### src/rtl/pmem_responder.sv
// Fixed-latency physical-memory model answering cache line reads/writes over a held-request handshake.
// Optional protocol-violation flag enabled by defining PMEM_ERROR_CHECK_EN.
module pmem_responder #(
  parameter int unsigned LATENCY = 4,
  parameter int unsigned LINES   = 32
) (
  input  logic         clk,
  input  logic         reset,
  input  logic         pmem_read,
  input  logic         pmem_write,
  input  logic [15:0]  pmem_address,
  input  logic [127:0] pmem_wdata,
  output logic         pmem_resp,
  output logic [127:0] pmem_rdata,
  output logic         pmem_error
);

  localparam int unsigned IDX_W  = (LINES > 1) ? $clog2(LINES) : 1;
  localparam int unsigned CNT_W  = 4;
  localparam int unsigned LINE_W = 128;
  localparam logic [CNT_W-1:0] CNT_LOAD = CNT_W'(LATENCY - 1);

  typedef enum logic [1:0] {
    IDLE = 2'd0,
    BUSY = 2'd1,
    RESP = 2'd2
  } state_e;

  state_e              state_q, state_d;
  logic [CNT_W-1:0]    cnt_q, cnt_d;
  logic [IDX_W-1:0]    idx_q, idx_d;
  logic [LINE_W-1:0]   wdata_q, wdata_d;
  logic                is_write_q, is_write_d;
  logic                resp_q, resp_d;
  logic [LINE_W-1:0]   rdata_q, rdata_d;

  logic [LINE_W-1:0]   mem [LINES];
  logic [IDX_W-1:0]    addr_idx_c;
  logic                req_held_c;
  logic                unused_addr_c;

  assign addr_idx_c    = pmem_address[4 +: IDX_W];
  assign unused_addr_c = ^{pmem_address[3:0], pmem_address[15:4+IDX_W]};

`ifdef PMEM_ERROR_CHECK_EN
  logic err_q, err_d;
`endif

  // Next-state: capture in IDLE, count down in BUSY (abort if request dropped), pulse in RESP.
  always_comb begin
    state_d    = state_q;
    cnt_d      = cnt_q;
    idx_d      = idx_q;
    wdata_d    = wdata_q;
    is_write_d = is_write_q;
    resp_d     = 1'b0;
    rdata_d    = rdata_q;
    req_held_c = is_write_q ? pmem_write : pmem_read;
`ifdef PMEM_ERROR_CHECK_EN
    err_d      = err_q;
`endif
    case (state_q)
      IDLE: begin
        if (pmem_read || pmem_write) begin
          idx_d      = addr_idx_c;
          wdata_d    = pmem_wdata;
          is_write_d = pmem_write;
`ifdef PMEM_ERROR_CHECK_EN
          if (pmem_read && pmem_write) err_d = 1'b1;
`endif
          if (LATENCY <= 1) begin
            state_d = RESP;
            resp_d  = 1'b1;
            if (!pmem_write) rdata_d = mem[addr_idx_c];
          end else begin
            state_d = BUSY;
            cnt_d   = CNT_LOAD;
          end
        end
      end
      BUSY: begin
        if (!req_held_c) begin
          state_d = IDLE;
          cnt_d   = '0;
`ifdef PMEM_ERROR_CHECK_EN
          err_d   = 1'b1;
`endif
        end else if (cnt_q <= CNT_W'(1)) begin
          state_d = RESP;
          cnt_d   = '0;
          resp_d  = 1'b1;
          if (!is_write_q) rdata_d = mem[idx_q];
        end else begin
          cnt_d = cnt_q - CNT_W'(1);
        end
      end
      RESP: begin
        state_d = IDLE;
      end
      default: begin
        state_d = IDLE;
        cnt_d   = '0;
      end
    endcase
  end

  always_ff @(posedge clk or posedge reset) begin
    if (reset) begin
      state_q    <= IDLE;
      cnt_q      <= '0;
      idx_q      <= '0;
      wdata_q    <= '0;
      is_write_q <= 1'b0;
      resp_q     <= 1'b0;
      rdata_q    <= '0;
    end else begin
      state_q    <= state_d;
      cnt_q      <= cnt_d;
      idx_q      <= idx_d;
      wdata_q    <= wdata_d;
      is_write_q <= is_write_d;
      resp_q     <= resp_d;
      rdata_q    <= rdata_d;
    end
  end

  // Line storage is deliberately not reset; a write lands on the edge leaving RESP.
  always_ff @(posedge clk) begin
    if (state_q == RESP && is_write_q) begin
      mem[idx_q] <= wdata_q;
    end
  end

`ifdef PMEM_ERROR_CHECK_EN
  always_ff @(posedge clk or posedge reset) begin
    if (reset) err_q <= 1'b0;
    else       err_q <= err_d;
  end
  assign pmem_error = err_q;
`else
  assign pmem_error = 1'b0;
`endif

  assign pmem_resp  = resp_q;
  assign pmem_rdata = rdata_q;

endmodule

### config.mk
export PLATFORM = asap7
export DESIGN_NAME = pmem_responder
export DESIGN_NICKNAME = d
export VERILOG_FILES = /design/src/rtl/pmem_responder.sv
export SDC_FILE = /design/constraint.sdc
export NUM_CORES = 2
export LEC_CHECK = 0
export BUFFER_PORTS_ARGS = -buffer_cell BUFx4_ASAP7_75t_R
export CAP_MARGIN = 15
export CORE_AREA = 1 1 105.1 94.9
export CORNER = BC
export DETAILED_ROUTE_END_ITERATION = 10
export DIE_AREA = 0 0 106.1 95.9
export GPL_ROUTABILITY_DRIVEN = 0
export PLACE_DENSITY = 0.58
export SLEW_MARGIN = 20
export SYNTH_ARGS = -nofsm -noshare
export SYNTH_HDL_FRONTEND = slang
export SYNTH_SLANG_ARGS = --single-unit
### constraint.sdc
# times in ps, capacitances in fF
create_clock -name clk -period 550 [get_ports clk]
set_input_delay 27.5 -clock clk [delete_from_list [all_inputs] [get_ports clk]]
set_output_delay 27.5 -clock clk [all_outputs]
set_load 3 [all_outputs]
==> impl_metrics.toml <==
[pwr]
swShare_pct = 35.56
clkPwrFrac_pct = 23.2
irDropWorstVdd_v = 0.005869
p_int_mw = 30.51
p_leak_nw = 2298
p_sw_mw = 16.84
power_density_nw_per_um2 = 15050
pwr-share-comb_pct = 34.0
total_power_mw = 47.36
power_frac_seq_pct = 42.8

[yosys]
netlist_area_um2 = 2918
synth-simple-area-share_pct = 22.84
synth_warnings = 1
ys_seq_area_share_pct = 44.43
synth_top_area_cell = "DFFHQNx1"
synth.distinct_cells = 34
synth_compound_area_share_pct = 25.87
yosysTopAreaCellShare_pct = 40.93
synthArstFlopShare_pct = 6.163
synthAdderAreaFrac_pct = 0
syn_avg_cell_area_um2 = 0.1379
synth_cells = 21158
ys_ff_latch = 4365
synth_xor_area_share_pct = 0
synth_flop_cell = "DFFHQNx1"
synth_area_leaders = "DFFHQNx1, AOI21x1, NAND2x1"
synth_comb_area_leader = "compound AO/OA/AOI/OAI gates"

[finish]
n_antenna_cell = 0
finish.utilization_pct = 32.26
design_area_um2 = 3146
drive_gt1_share_pct = 33.68
final_common_cell = "DFFHQNx1"
area_growth_pct = 7.801
mostFrequentLayoutCells = "DFFHQNx1, AOI21x1, NAND2x1"
layout.nets = 22076

[detailed_routing]
drt_first_pass_iters = 7
ant_nets = 0
drt_iter0_markers = 3758
wirelength_mm = 95.35
vias_per_cell = 9.076
num_vias = 213332
wire_per_inst_um = 4.056
route.detailed.drc = 0

[timing]
min_period_ps = 494.8
fmax_mhz = 2021
finalHoldViolCount = 0
finalSetupViolations = 0
drv_slew = 14
fin_ws_ps = 55.18
rsz0062_at_grt = "false"
finalClockSkew_ps = 22.39
tns_ps = 0
relSlewSlack_pct = -10.67
min_period_over_period_pct = 89.97
worst_pin_slew_ps = 354.1

[setup_path]
start_kind = "flop"
cpPeakStageDelay_ps = 82
crit_cells = 5
reg2regPathDepth = 5
crit_fanout = 69
worstSetupPathType = "flop to flop"
worstPathRequired_ps = 651
critPathArrivalTime_ps = 596
critPathCaptureType = "flop"
path_buf_inv = 2
crit_chain = "INVx6, OR5x1, OR2x6, BUFx16f, AOI21x1"
critical-path-slowest-cell = "DFFASRHQNx1"
crit_family = "simple AND/OR/NAND/NOR gates"

[hold_path]
hold_depth = 1
hp-class = "flop to flop"

[clock_tree]
clk_latency_ps = 134
cts.reportedPaths.clkPinSlew_ps = 16
cts_buffers = 220
cts.sinks = 4365
clockBufferDepth = 4
cts_tree = "done"
cts-root-buf = "BUFx24"
htreeDepth = 4
cts-resized-gates = 0

[status]
status = "complete, but fails checks"
violations = "slew limit"

[die]
start_util_pct = 29.93
die_h_um = 95.90
ioPinCount = 278
core_um2 = 9749
die_x_um = 106.1
die_area_um2 = 10180
row_count = 347

[global_routing]
grt_start_max_net_pins = 108
grt_pass1_vias = 178615
grt_use_total_pct = 10.77
grt_pass1_wl_mm = 129.8
grt-ovfl-total = 0

[place]
placed_cell_area_um2 = 2902
numPortBuffers = 265
post-place-ws_ps = 94.88
place_hpwl_mm = 55.20

[flow_run]
cap_violations = 0
## power by group through the flow
stage                     Combinational, mW  Sequential, mW  Clock, mW
after floorplan                        13.6            19.3          0
after global placement                 14.9            20.7          0
after detailed placement               14.9            20.8          0
after CTS                              15.9            20.3       11.0
after global routing                   16.6            20.5       11.3
final                                  16.1            20.3       11.0
## cells by family (layout without fill, tap and decap cells)
family,Yosys count,after routing
and+or+nand+nor,7522,7522
buffers and inverters,2836,3524
other,2,270
DFF,4365,4365
AOI/OAI and AO/OA,6433,6433
## layout make-up
| cell class | instances | area (µm²) |
|---|---|---|
| tap | 1392 | 40.59 |
| sequential | 4365 | 1296 |
| clock buffer | 361 | 118.7 |
| tie | 270 | 11.81 |
| clock inverter | 47 | 6.648 |
| inverter | 668 | 29.44 |
| multi-input combinational | 13955 | 1426 |
| fill | 42721 | 6604 |
| timing repair buffer | 2448 | 215.7 |
## worst register-to-register path, delay by kind of cell, from the launching register on
family | cells | stage delay [ps]
buffers and inverters | 2 | 99
flip-flops | 1 | 82
AO/OA/AOI/OAI | 1 | 146
AND/OR/NAND/NOR | 2 | 146
## per-layer routing
layer / track usage [%] / wire length, µm / up-vias
M1: - / - / 72694
M2: 26.87 / 37720 / 124999
M3: 21.82 / 45620 / 14661
M4: 2.559 / 10640 / 966
M5: 0.9420 / 1349 / 10
M6: 0 / 10 / 2
M7: 0.01287 / 13 / -
## through the flow
step                std cells  hold slack [ps]
global placement        21573            34.66
CTS                     23479          0.02572
detailed placement      21574            34.92
floorplan               21426            32.04
finish                  23506            34.86
global route            23506            31.72
## cell usage after synthesis (16+ instances only)
cell	count
BUFx2	1861
BUFx6f	24
OA211x2	519
AND3x1	1161
NOR2x1	16
OA21x2	539
OR2x2	778
DFFHQNx1	4096
AO21x1	22
OR5x1	260
NAND2x1	2708
OR3x1	16
AND2x2	2556
BUFx3	223
OA31x2	128
BUFx4f	26
INVx1	662
DFFASRHQNx1	269
AOI21x1	3695
AO32x1	765
OAI21x1	764
BUFx12f	34
## path summary, 6_finish.rpt
| kind | start | endpoint | slack, ps |
|---|---|---|---|
| min in group asynchronous | reset | pmem_rdata[13]$_DFFE_PP0P_ | 45 |
| min | mem[3][125]$_DFFE_PP_ | mem[3][125]$_DFFE_PP_ | 35 |
| max in group asynchronous | reset | wdata_q[108]$_DFFE_PP0P_ | 338 |
| min reg2reg | mem[3][125]$_DFFE_PP_ | mem[3][125]$_DFFE_PP_ | 35 |
| max | idx_q[1]$_DFFE_PP0P_ | mem[28][55]$_DFFE_PP_ | 55 |
| max reg2reg | idx_q[1]$_DFFE_PP0P_ | mem[28][55]$_DFFE_PP_ | 55 |
## repair_timing
| item | 4_1_cts | 5_1_grt |
|---|---|---|
| hold buffers | 1497 | 0 |
| hold endpoints to repair | 426 | 0 |
| setup buffers | 0 | 0 |
## flip-flops by register name, summed over array words and instances, names as in the netlist
register and flops:
cnt_q 4, idx_q 5, is_write_q 1, mem 4096, pmem_rdata 128, pmem_resp 1
state_q 2, wdata_q 128
(Power assumes the default switching activity.)
